File: src/rtl/rx_ctrl_module_if.sv
// Handshake/bus bundle between the UART receive sequencer and its neighbours.
// master: the sequencer side; slave: detector/baud counter/consumer side.
interface rx_ctrl_module_if;
    logic       RX_En_Sig;
    logic       H_L_Sig;
    logic       RX_Pin_In;
    logic       BPS_CLK;
    logic       RX_Ack;
    logic       Count_Sig;
    logic [7:0] RX_Data;
    logic       RX_Valid;
    logic       RX_Done_Sig;
    logic       Frame_Err;
    logic       Overrun_Err;
    logic       Parity_Err;

    modport master (
        input  RX_En_Sig, H_L_Sig, RX_Pin_In, BPS_CLK, RX_Ack,
        output Count_Sig, RX_Data, RX_Valid, RX_Done_Sig, Frame_Err, Overrun_Err, Parity_Err
    );

    modport slave (
        output RX_En_Sig, H_L_Sig, RX_Pin_In, BPS_CLK, RX_Ack,
        input  Count_Sig, RX_Data, RX_Valid, RX_Done_Sig, Frame_Err, Overrun_Err, Parity_Err
    );
endinterface

File: src/rtl/rx_ctrl_module.sv
// UART receive sequencer: start detect, LSB-first assembly, valid/ack byte handoff.
// Optional parity stage enabled by defining RX_PARITY_EN.
module rx_ctrl_module #(
    parameter int unsigned DATA_BITS  = 8,
    parameter int unsigned PARITY_ODD = 0
) (
    input  logic             CLK,
    input  logic             RSTn,
    rx_ctrl_module_if.master rx
);

    if (DATA_BITS < 5 || DATA_BITS > 8 || PARITY_ODD > 1) begin : g_cfg_check
        $error("rx_ctrl_module: unsupported DATA_BITS/PARITY_ODD");
    end

    localparam logic [2:0] LastBit = 3'(DATA_BITS - 1);

    typedef enum logic [2:0] {
        StIdle,
        StStart,
        StData,
`ifdef RX_PARITY_EN
        StParity,
`endif
        StStop
    } state_e;

    state_e                 state_q, state_d;
    logic [2:0]             cnt_q, cnt_d;
    logic [DATA_BITS-1:0]   shift_q, shift_d;
    logic [7:0]             data_q, data_d;
    logic                   valid_q, valid_d;
    logic                   done_q, done_d;
    logic                   ferr_q, ferr_d;
    logic                   oerr_q, oerr_d;
    logic                   perr_q, perr_d;
    logic                   par_bad_q, par_bad_d;

    always_ff @(posedge CLK or negedge RSTn) begin
        if (!RSTn) begin
            state_q   <= StIdle;
            cnt_q     <= '0;
            shift_q   <= '0;
            data_q    <= '0;
            valid_q   <= 1'b0;
            done_q    <= 1'b0;
            ferr_q    <= 1'b0;
            oerr_q    <= 1'b0;
            perr_q    <= 1'b0;
            par_bad_q <= 1'b0;
        end else begin
            state_q   <= state_d;
            cnt_q     <= cnt_d;
            shift_q   <= shift_d;
            data_q    <= data_d;
            valid_q   <= valid_d;
            done_q    <= done_d;
            ferr_q    <= ferr_d;
            oerr_q    <= oerr_d;
            perr_q    <= perr_d;
            par_bad_q <= par_bad_d;
        end
    end

    always_comb begin
        state_d   = state_q;
        cnt_d     = cnt_q;
        shift_d   = shift_q;
        data_d    = data_q;
        valid_d   = valid_q;
        done_d    = 1'b0;
        ferr_d    = ferr_q;
        oerr_d    = oerr_q;
        perr_d    = perr_q;
        par_bad_d = par_bad_q;

        // Ack clears first so that an error raised by a frame ending this cycle still sticks.
        if (rx.RX_Ack) begin
            valid_d = 1'b0;
            ferr_d  = 1'b0;
            oerr_d  = 1'b0;
            perr_d  = 1'b0;
        end

        unique case (state_q)
            StIdle: begin
                if (rx.H_L_Sig && rx.RX_En_Sig) begin
                    state_d   = StStart;
                    par_bad_d = 1'b0;
                end
            end
            StStart: begin
                if (rx.BPS_CLK) begin
                    if (rx.RX_Pin_In) begin
                        state_d = StIdle;
                        done_d  = 1'b1;
                        ferr_d  = 1'b1;
                    end else begin
                        state_d = StData;
                        cnt_d   = '0;
                    end
                end
            end
            StData: begin
                if (rx.BPS_CLK) begin
                    shift_d = {rx.RX_Pin_In, shift_q[DATA_BITS-1:1]};
                    cnt_d   = cnt_q + 3'd1;
                    if (cnt_q == LastBit) begin
`ifdef RX_PARITY_EN
                        state_d = StParity;
`else
                        state_d = StStop;
`endif
                    end
                end
            end
`ifdef RX_PARITY_EN
            StParity: begin
                if (rx.BPS_CLK) begin
                    par_bad_d = rx.RX_Pin_In ^ (^shift_q) ^ (PARITY_ODD != 0);
                    state_d   = StStop;
                end
            end
`endif
            StStop: begin
                if (rx.BPS_CLK) begin
                    state_d = StIdle;
                    done_d  = 1'b1;
                    if (!rx.RX_Pin_In || par_bad_q) begin
                        if (!rx.RX_Pin_In) ferr_d = 1'b1;
                        if (par_bad_q)     perr_d = 1'b1;
                    end else if (valid_q && !rx.RX_Ack) begin
                        oerr_d = 1'b1;
                    end else begin
                        data_d  = 8'(shift_q);
                        valid_d = 1'b1;
                    end
                end
            end
            default: state_d = StIdle;
        endcase
    end

    assign rx.Count_Sig   = (state_q != StIdle);
    assign rx.RX_Data     = data_q;
    assign rx.RX_Valid    = valid_q;
    assign rx.RX_Done_Sig = done_q;
    assign rx.Frame_Err   = ferr_q;
    assign rx.Overrun_Err = oerr_q;
`ifdef RX_PARITY_EN
    assign rx.Parity_Err  = perr_q;
`else
    assign rx.Parity_Err  = 1'b0;
`endif

endmodule

File: src/flat_wrapper.sv
// flat-port wrapper written by rule: the top's interface ports become plain ports
module rx_ctrl_module_flat 
#(
    parameter int unsigned DATA_BITS  = 8,
    parameter int unsigned PARITY_ODD = 0
)
  (CLK, RSTn, rx_RX_En_Sig, rx_H_L_Sig, rx_RX_Pin_In, rx_BPS_CLK, rx_RX_Ack, rx_Count_Sig, rx_RX_Data, rx_RX_Valid, rx_RX_Done_Sig, rx_Frame_Err, rx_Overrun_Err, rx_Parity_Err);
  rx_ctrl_module_if rx_i ();
  input  logic CLK;
  input  logic RSTn;
  input wire logic [$bits(rx_i.RX_En_Sig)-1:0] rx_RX_En_Sig;
  input wire logic [$bits(rx_i.H_L_Sig)-1:0] rx_H_L_Sig;
  input wire logic [$bits(rx_i.RX_Pin_In)-1:0] rx_RX_Pin_In;
  input wire logic [$bits(rx_i.BPS_CLK)-1:0] rx_BPS_CLK;
  input wire logic [$bits(rx_i.RX_Ack)-1:0] rx_RX_Ack;
  output wire logic [$bits(rx_i.Count_Sig)-1:0] rx_Count_Sig;
  output wire logic [$bits(rx_i.RX_Data)-1:0] rx_RX_Data;
  output wire logic [$bits(rx_i.RX_Valid)-1:0] rx_RX_Valid;
  output wire logic [$bits(rx_i.RX_Done_Sig)-1:0] rx_RX_Done_Sig;
  output wire logic [$bits(rx_i.Frame_Err)-1:0] rx_Frame_Err;
  output wire logic [$bits(rx_i.Overrun_Err)-1:0] rx_Overrun_Err;
  output wire logic [$bits(rx_i.Parity_Err)-1:0] rx_Parity_Err;
  assign rx_i.RX_En_Sig = rx_RX_En_Sig;
  assign rx_i.H_L_Sig = rx_H_L_Sig;
  assign rx_i.RX_Pin_In = rx_RX_Pin_In;
  assign rx_i.BPS_CLK = rx_BPS_CLK;
  assign rx_i.RX_Ack = rx_RX_Ack;
  assign rx_Count_Sig = rx_i.Count_Sig;
  assign rx_RX_Data = rx_i.RX_Data;
  assign rx_RX_Valid = rx_i.RX_Valid;
  assign rx_RX_Done_Sig = rx_i.RX_Done_Sig;
  assign rx_Frame_Err = rx_i.Frame_Err;
  assign rx_Overrun_Err = rx_i.Overrun_Err;
  assign rx_Parity_Err = rx_i.Parity_Err;
  rx_ctrl_module #(.DATA_BITS(DATA_BITS), .PARITY_ODD(PARITY_ODD)) u_core (.CLK(CLK), .RSTn(RSTn), .rx(rx_i));
endmodule
File: config.mk
export PLATFORM = asap7
export DESIGN_NAME = rx_ctrl_module_flat
export DESIGN_NICKNAME = d
export VERILOG_FILES = /design/src/rtl/rx_ctrl_module_if.sv /design/src/rtl/rx_ctrl_module.sv /design/src/flat_wrapper.sv
export SDC_FILE = /design/constraint.sdc
export NUM_CORES = 1
export LEC_CHECK = 0
export ABC_CLOCK_PERIOD_IN_PS = 262
export BUFFER_PORTS_ARGS = -buffer_cell BUFx2_ASAP7_75t_R
export CORE_MARGIN = 1
export CORE_UTILIZATION = 30
export CORNER = TC
export DETAILED_ROUTE_END_ITERATION = 10
export PLACE_DENSITY = 0.61
export SETUP_SLACK_MARGIN = 15.0
export SYNTH_ARGS = -nofsm -noshare
export SYNTH_HDL_FRONTEND = slang
export SYNTH_SLANG_ARGS = --single-unit
File: constraint.sdc
# times in ps, capacitances in fF
create_clock -name CLK -period 262 [get_ports CLK]
set_input_delay 52.4 -clock CLK [delete_from_list [all_inputs] [get_ports CLK]]
set_output_delay 52.4 -clock CLK [all_outputs]
set_load 2 [all_outputs]
==> results of run 1 <==
==> per-layer routing <==
layer	up-vias	global-route usage	wire length [um]
M7	-	0	0
M6	0	0	0
M5	0	0.0129	7
M4	7	0.0214	23
M3	34	0.0800	129
M2	568	0.0836	107
M1	424	-	-
==> power breakdown <==
| group | switching [W] | total [W] | internal, W | leakage [nW] |
|---|---|---|---|---|
| combinational | 0.0000949 | 0.000189 | 0.0000943 | 9.28 |
| clock | 0.0000337 | 0.0000615 | 0.0000279 | 0.512 |
| sequential | 0.0000358 | 0.000210 | 0.000174 | 4.60 |
| total | 0.000164 | 0.000461 | 0.000296 | 14.4 |
==> kinds of logic (layout without fill, tap and decap cells) <==
logic type,count (synthesis),after routing,synth area share
compound gates,28,28,0.179
buf+inv,21,45,0.0733
simple gates,36,36,0.195
flops,25,25,0.548
other cells,2,26,0.00505
==> stage by stage <==
stage,util,worst slack (ps),hold slack (ps)
floorplan,-,41.8,31.2
global placement,0.381,40.2,61.0
detailed placement,0.381,36.2,60.6
CTS,0.389,15.4,5.76
global route,0.394,14.8,5.71
finish,0.394,21.3,6.86
==> flip-flops by register name, indices dropped and copies added (netlist names) <==
name / count
u_core.rx.Overrun_Err: 1
u_core.state_q: 2
u_core.rx.Frame_Err: 1
u_core.shift_q: 8
u_core.rx.RX_Valid: 1
u_core.cnt_q: 3
u_core.rx.RX_Data: 8
u_core.rx.RX_Done_Sig: 1
==> area by class of cell <==
cell class                 instances  area (sq um)  share of cell area
sequential                        25          9.48               0.436
tap                               54          1.57              0.0725
multi-input combinational         64          6.47               0.298
inverter                          17         0.758              0.0349
tie                               26          1.14              0.0523
timing repair buffer              24          1.88              0.0866
clock buffer                       4         0.423              0.0195
==> timing repair <==
item | CTS | global route
setup buffers | 0 | 3
gates resized for setup | 2 | 0
endpoints found under the setup margin | 1 | 1
endpoints found under the hold margin | 0 | 0
==> worst reg2reg max path: stages (launching register included) <==
cell and delay (ps):
DFFASRHQNx1_ASAP7_75t_R 86, NAND2x1_ASAP7_75t_R 40, OR2x2_ASAP7_75t_R 34, BUFx3_ASAP7_75t_R 31
OA21x2_ASAP7_75t_R 29
==> final timing paths <==
| kind | startpoint | depth (start not counted) | to |
|---|---|---|---|
| min in group asynchronous | RSTn | 1 | u_core.rx.RX_Data[0]$_DFFE_PN0P_ |
| min | rx_RX_Ack | 2 | u_core.rx.Overrun_Err$_DFF_PN0_ |
| max | u_core.state_q[1]$_DFFE_PN0P_ | 3 | rx_Count_Sig |
| max in group asynchronous | RSTn | 1 | u_core.cnt_q[1]$_DFFE_PN0P_ |
| max reg2reg | u_core.state_q[0]$_DFFE_PN0P_ | 4 | u_core.shift_q[7]$_DFFE_PN0P_ |
| min reg2reg | u_core.shift_q[0]$_DFFE_PN0P_ | 1 | u_core.shift_q[0]$_DFFE_PN0P_ |
==> cells in the final DEF, fill, tap and decap left out <==
cell type                count
BUFx2_ASAP7_75t_R           22
BUFx10_ASAP7_75t_R           1
INVx2_ASAP7_75t_R            1
AND2x2_ASAP7_75t_R           8
TIEHIx1_ASAP7_75t_R         25
OA21x2_ASAP7_75t_R          13
DFFASRHQNx1_ASAP7_75t_R     25
AO22x1_ASAP7_75t_R           1
BUFx6f_ASAP7_75t_R           1
TIELOx1_ASAP7_75t_R          1
BUFx3_ASAP7_75t_R            4
OR3x1_ASAP7_75t_R            2
AOI21x1_ASAP7_75t_R          9
OA211x2_ASAP7_75t_R          1
AND3x1_ASAP7_75t_R           3
OR2x2_ASAP7_75t_R            3
OR4x1_ASAP7_75t_R            2
AND5x2_ASAP7_75t_R           1
INVx1_ASAP7_75t_R           16
NOR2x1_ASAP7_75t_R           3
NAND2x1_ASAP7_75t_R         14
OAI21x1_ASAP7_75t_R          4
==> tab_implementation.tex, run 1 <==
\begin{tabular}{lr}
\hline
Metric & Value \\
\hline
\multicolumn{2}{l}{\textbf{Timing}} \\
\quad Worst-Margin Slew & 105 ps \\
\quad Hold violation count in the final report & 0 \\
\quad Min Clock Period, post-route & 241 ps \\
\quad Worst clock skew on the final layout & 4.61 ps \\
\quad Fin crit share & 0.919 \\
\quad Max transition margin & 0.672 \\
\quad Timing-limited maximum frequency & slightly above 4 GHz \\
\quad Unrepaired setup endpoints after global routing & no \\
\quad Number of pins exceeding their max-slew limit in the final report & 0 \\
\quad Setup TNS & 0 ps \\
\quad Setup-violating endpoint count in the final report & 0 \\
\multicolumn{2}{l}{\textbf{Critical path}} \\
\quad Cell breakdown of the critical path & BUFx6f -> NAND2x1 -> BUFx2 \\
\quad Data arrival time at the worst-slack endpoint & between 150 and 200 ps \\
\quad Critical-path maximum fanout & 6 \\
\quad FF-to-FF setup slack & 31 ps \\
\quad Slowest-stage cell, CP & DFFASRHQNx1\_ASAP7\_75t\_R \\
\quad Worst EP required & approximately 210 ps \\
\quad Critical path type & reg2out \\
\quad Critical path buffer and inverter count & 2 \\
\quad Critical path launch point type & register \\
\quad CP delay by family, top & flip-flops \\
\quad Delay contributed by the slowest stage of the critical path & approximately 75 ps \\
\quad Worst Setup End Kind & primary output \\
\multicolumn{2}{l}{\textbf{Floorplan}} \\
\quad FP Rows & 27 \\
\quad Starting density of the core & 0.314 \\
\quad Placeable core region & approximately 55 sq um \\
\quad Height of the die & between 9 and 10 um \\
\quad Overall die width & around 9.6 um \\
\quad Number of ports placed on the die boundary & 21 \\
\quad Full die area & roughly 90 sq um \\
\multicolumn{2}{l}{\textbf{Power and ir drop}} \\
\quad Power after layout & about 0.00046 W \\
\quad Leak pwr & $\sim$14 nW \\
\quad Maximum vdd drop & 0.00368 V \\
\quad Power per cell area & around 21000 mW/mm\^{}2 \\
\multicolumn{2}{l}{\textbf{Yosys}} \\
\quad Top\_reg\_cell synth & DFFASRHQNx1\_ASAP7\_75t\_R \\
\quad Cell accounting for the most synthesized area & DFFASRHQNx1\_ASAP7\_75t\_R \\
\quad Async set-reset flop share out of synthesis & 1.00 \\
\quad Most common library cells after synthesis & DFFASRHQNx1\_ASAP7\_75t\_R (25), INVx1\_ASAP7\_75t\_R (16), NAND2x1\_ASAP7\_75t\_R (14) \\
\quad Count of distinct cell types in the synthesized netlist & 21 \\
\quad Post-synthesis instance total & approximately 110 \\
\quad Most numerous cell in the Yosys netlist & DFFASRHQNx1\_ASAP7\_75t\_R \\
\quad Synth top area cells & DFFASRHQNx1\_ASAP7\_75t\_R (55\%), OA21x2\_ASAP7\_75t\_R (7.7\%), NAND2x1\_ASAP7\_75t\_R (7.1\%) \\
\quad Syn avg cell area & $\sim$0.15 sq um \\
\quad Share of Yosys cell area claimed by the top area cell type & 0.548 \\
\quad Syn. warnings & 1 \\
\quad Sequential fraction of the synthesis area & 0.548 \\
\quad Cell Area, Synth & 17.3 sq um \\
\quad Flops \& latches, synth & 25 \\
\multicolumn{2}{l}{\textbf{Layout}} \\
\quad Antenna diode instance count & 0 \\
\quad Synth-to-Final Area Change & 25.5\% \\
\quad Final standard cell count with taps included and fillers excluded & approximately 210 \\
\quad Number of fillers in the final layout & between 200 and 300 \\
\quad Ratio of cells with drive above 1 in the final layout & 0.344 \\
\quad Nets & $\sim$170 \\
\quad Fin area & between 20 and 25 sq um \\
\multicolumn{2}{l}{\textbf{Global route}} \\
\quad Number of global-route vias before repair & 1030 \\
\quad Total global routing overflow & 0 \\
\quad Wire length of the first global-routing pass & around 460 um \\
\quad Overall fraction of global-route tracks in use & 0.0404 \\
\quad Pin count of the biggest net entering global routing & 26 \\
\multicolumn{2}{l}{\textbf{Clocking}} \\
\quad Library cell used as clock root buffer & BUFx2\_ASAP7\_75t\_R \\
\quad Clock-pin transition on the worst setup and hold timing paths & approximately 42 ps \\
\quad Hold buffer count at CTS & 0 \\
\quad Worst skew pair latency & roughly 50 ps \\
\quad \# clock sinks & 25 \\
\quad TritonCTS clock tree & built \\
\quad H-tree lvl count & 1 \\
\quad Buffer depth of the longest clock path & 2 \\
\quad Num CTS Buffers & 3 \\
\multicolumn{2}{l}{\textbf{Detailed routing}} \\
\quad Number of violations reported at the end of detailed-routing iteration 0 & 17 \\
\quad Total iterations of the first detailed-routing run & 2 \\
\quad Post-detailed-route count of antenna-violating nets & 0 \\
\quad Total number of vias & 1033 \\
\quad Total wirelength of the detailed-routed design & 267 um \\
\quad Residual DRC & 0 \\
\quad Average vias per placed instance & just under 5 \\
\quad DR WL/cell & $\sim$1.2 um \\
\multicolumn{2}{l}{\textbf{Min path}} \\
\quad Hold Path Class & in2reg \\
\multicolumn{2}{l}{\textbf{Placement}} \\
\quad Port-buffer cells & 19 \\
\quad Cell count after placement & between 200 and 250 \\
\quad DP Area & between 20 and 25 sq um \\
\quad Last weighted congestion value of the routability-driven placer & 0.494 \\
\quad Detailed placer's ending HPWL & 205 um \\
\multicolumn{2}{l}{\textbf{Flow run}} \\
\quad Number of max-cap violations & 0 \\
\multicolumn{2}{l}{\textbf{Run status}} \\
\quad Run status & completed \\
\hline
\end{tabular}
(Power assumes the default switching activity.)
==> run 2, diff against run 1 <==
SETUP_SLACK_MARGIN = 40.0   (was 15.0)
==> run 2 against run 1 <==
Net effect: final area rose by 2.2%; critical path depth up 3; highest routed layer unchanged; critical path type is now reg2reg; clock power up 0.8%.
==> tab_implementation.tex, run 2 (synthesis results as in run 1) <==
\begin{tabular}{lr}
\hline
Metric & Value \\
\hline
\multicolumn{2}{l}{\textbf{Critical path}} \\
\quad Worst EP required & 301 ps \\
\quad Critical path launch point type & register \\
\quad Delay contributed by the slowest stage of the critical path & roughly 74 ps \\
\quad Worst Setup End Kind & register \\
\quad Critical path type & reg2reg \\
\quad Cell repeated most along the worst path & BUFx6f\_ASAP7\_75t\_R \\
\quad FF-to-FF setup slack & between 30 and 40 ps \\
\quad Critical path origin & u\_core.state\_q[1]\$\_DFFE\_PN0P\_ \\
\quad Critical R2R Capture & u\_core.shift\_q[7]\$\_DFFE\_PN0P\_ \\
\quad Data arrival time at the worst-slack endpoint & between 200 and 300 ps \\
\quad R2r startpoint & u\_core.state\_q[1]\$\_DFFE\_PN0P\_ \\
\quad Slowest-stage cell, CP & DFFASRHQNx1\_ASAP7\_75t\_R \\
\quad Cell breakdown of the critical path & BUFx6f -> BUFx3 -> OR2x6 -> BUFx6f -> NAND2x1 -> OA21x2 \\
\quad Termination of the worst setup path & u\_core.shift\_q[7]\$\_DFFE\_PN0P\_ \\
\quad Worst Reg-to-Reg Cells & 6 \\
\quad Critical-path maximum fanout & 9 \\
\multicolumn{2}{l}{\textbf{Floorplan}} \\
\quad Full die area & between 90 and 100 sq um \\
\quad Number of ports placed on the die boundary & 21 \\
\quad Overall die width & about 9.6 um \\
\quad Placeable core region & 55.1 sq um \\
\quad FP Rows & 27 \\
\quad Height of the die & about 9.6 um \\
\quad Starting density of the core & 0.314 \\
\multicolumn{2}{l}{\textbf{Timing}} \\
\quad Final WS setup & 31.3 ps \\
\quad Number of pins exceeding their max-slew limit in the final report & 0 \\
\quad Max transition margin & 0.668 \\
\quad Min Clock Period, post-route & 231 ps \\
\quad Fin crit share & 0.880 \\
\quad Setup-violating endpoint count in the final report & 0 \\
\quad Hold violation count in the final report & 0 \\
\quad Worst clock skew on the final layout & between 4 and 5 ps \\
\quad Unrepaired setup endpoints after global routing & yes \\
\quad Setup TNS & 0 ps \\
\quad Worst-Margin Slew & around 110 ps \\
\quad Timing-limited maximum frequency & between 4 and 5 GHz \\
\multicolumn{2}{l}{\textbf{Run status}} \\
\quad Run status & completed \\
\multicolumn{2}{l}{\textbf{Layout}} \\
\quad Top library cells by usage in the layout, fill and taps aside & DFFASRHQNx1\_ASAP7\_75t\_R (25), TIEHIx1\_ASAP7\_75t\_R (25), BUFx2\_ASAP7\_75t\_R (21), INVx1\_ASAP7\_75t\_R (16) \\
\quad Ratio of cells with drive above 1 in the final layout & 0.350 \\
\quad Nets & around 170 \\
\quad Synth-to-Final Area Change & 28.3\% \\
\quad Antenna diode instance count & 0 \\
\multicolumn{2}{l}{\textbf{Global route}} \\
\quad Pin count of the biggest net entering global routing & 26 \\
\quad Number of global-route vias before repair & about 1100 \\
\quad Total global routing overflow & 0 \\
\quad Overall fraction of global-route tracks in use & 0.0450 \\
\quad Wire length of the first global-routing pass & about 500 um \\
\multicolumn{2}{l}{\textbf{Clocking}} \\
\quad Buffer depth of the longest clock path & 2 \\
\quad Worst skew pair latency & 50 ps \\
\quad Hold buffer count at CTS & 0 \\
\quad TritonCTS clock tree & built \\
\quad Clock-pin transition on the worst setup and hold timing paths & $\sim$42 ps \\
\quad Num CTS Buffers & 3 \\
\quad Library cell used as clock root buffer & BUFx2\_ASAP7\_75t\_R \\
\quad \# clock sinks & 25 \\
\quad H-tree lvl count & 1 \\
\multicolumn{2}{l}{\textbf{Detailed routing}} \\
\quad Wire length the detailed router placed on M2 & between 100 and 150 um \\
\quad Total number of vias & between 1000 and 1500 \\
\quad Total iterations of the first detailed-routing run & 2 \\
\quad Average vias per placed instance & 5.09 \\
\quad WL M4 & 29 um \\
\quad M3 wire length & 139 um \\
\quad DR WL/cell & roughly 1.4 um \\
\quad Residual DRC & 0 \\
\quad Total wirelength of the detailed-routed design & about 290 um \\
\quad Post-detailed-route count of antenna-violating nets & 0 \\
\quad Number of violations reported at the end of detailed-routing iteration 0 & 16 \\
\multicolumn{2}{l}{\textbf{Flow run}} \\
\quad Number of max-cap violations & 0 \\
\multicolumn{2}{l}{\textbf{Power and ir drop}} \\
\quad Clock power frac & 0.131 \\
\quad Leak pwr & $\sim$15 nW \\
\quad Combinational cell fraction of total power & 0.431 \\
\quad NetSw & 0.000171 W \\
\quad Maximum vdd drop & about 0.0039 V \\
\quad Internal cell power & about 0.0003 W \\
\quad Sequential power share & 0.438 \\
\quad Power per cell area & approximately 21000 mW/mm\^{}2 \\
\quad Switching Fraction & 0.363 \\
\multicolumn{2}{l}{\textbf{Placement}} \\
\quad Last weighted congestion value of the routability-driven placer & approximately 0.5 \\
\quad Port-buffer cells & 19 \\
\quad Minimum setup slack after placement & 36.2 ps \\
\quad Detailed placer's ending HPWL & approximately 200 um \\
\multicolumn{2}{l}{\textbf{Min path}} \\
\quad Hold Path Class & in2reg \\
\hline
\end{tabular}
## run 2: cell count changes in the layout (fill, tap and decap cells not counted), sizes merged
cell	delta
BUF	-1
AND5	+1
## run 2: power by group through the flow
stage | combinational, W | sequential, W | clock (W)
after CTS | 0.000206 | 0.000208 | 0.0000631
after detailed placement | 0.000178 | 0.000215 | 0
after global placement | 0.000176 | 0.000214 | 0
final | 0.000204 | 0.000207 | 0.0000620
after global routing | 0.000216 | 0.000211 | 0.0000656
after floorplan | 0.000140 | 0.000210 | 0
## run 2: final cells by class
cell class | instances | area [sq um]
multi-input combinational | 65 | 6.91
tap | 54 | 1.57
timing repair buffer | 23 | 1.92
clock buffer | 4 | 0.423
inverter | 17 | 0.758
fill | 273 | 32.9
sequential | 25 | 9.48
tie | 26 | 1.14
## run 2: layer usage
| layer | share of wire | track usage | vias to the layer above |
|---|---|---|---|
| M3 | 0.47 | 0.0888 | 40 |
| M7 | 0 | 0 | - |
| M4 | 0.099 | 0.0214 | 7 |
| M5 | 0.024 | 0.0129 | 0 |
| M1 | - | - | 428 |
| M6 | 0 | 0 | 0 |
| M2 | 0.40 | 0.0974 | 614 |
## run 2: worst min path at each step
stage	startpoint	end	slack [ps]	cells after the start
after floorplan	RSTn	u_core.cnt_q[0]$_DFFE_PN0P_	31	0
after global placement	u_core.shift_q[0]$_DFFE_PN0P_	u_core.shift_q[0]$_DFFE_PN0P_	61	1
after detailed placement	u_core.shift_q[0]$_DFFE_PN0P_	u_core.shift_q[0]$_DFFE_PN0P_	61	1
after CTS	rx_RX_Ack	u_core.rx.Overrun_Err$_DFF_PN0_	6	2
after global routing	rx_RX_Ack	u_core.rx.Overrun_Err$_DFF_PN0_	6	2
final	rx_RX_Ack	u_core.rx.Overrun_Err$_DFF_PN0_	7	2
## run 2: repair_timing
| action | in CTS | in global routing |
|---|---|---|
| resized for setup | 8 | 0 |
| pin swaps | 0 | 1 |
| gates cloned | 1 | 0 |
| endpoints found under the hold margin | 0 | 0 |
| setup buffers | 2 | 0 |
| endpoints found under the setup margin | 17 | 10 |
## run 2: critical path, delay by kind of cell, from the launching register on
family	cells	cell delay, ps
buffers and inverters	3	76
DFF	1	74
and+or+nand+nor	2	45
AOI/OAI and AO/OA	1	23
## run 2: through the flow
step,instance area [sq um],std cells,utilization,hold slack (ps),power (W)
floorplan,18.4,136,-,31.2,0.000350
finish,22.2,214,0.403,6.63,0.000473
detailed placement,21.0,207,0.381,60.6,0.000393
CTS,22.2,214,0.403,5.76,0.000476
global route,22.2,214,0.403,5.71,0.000492
global placement,21.0,207,0.381,61.0,0.000389
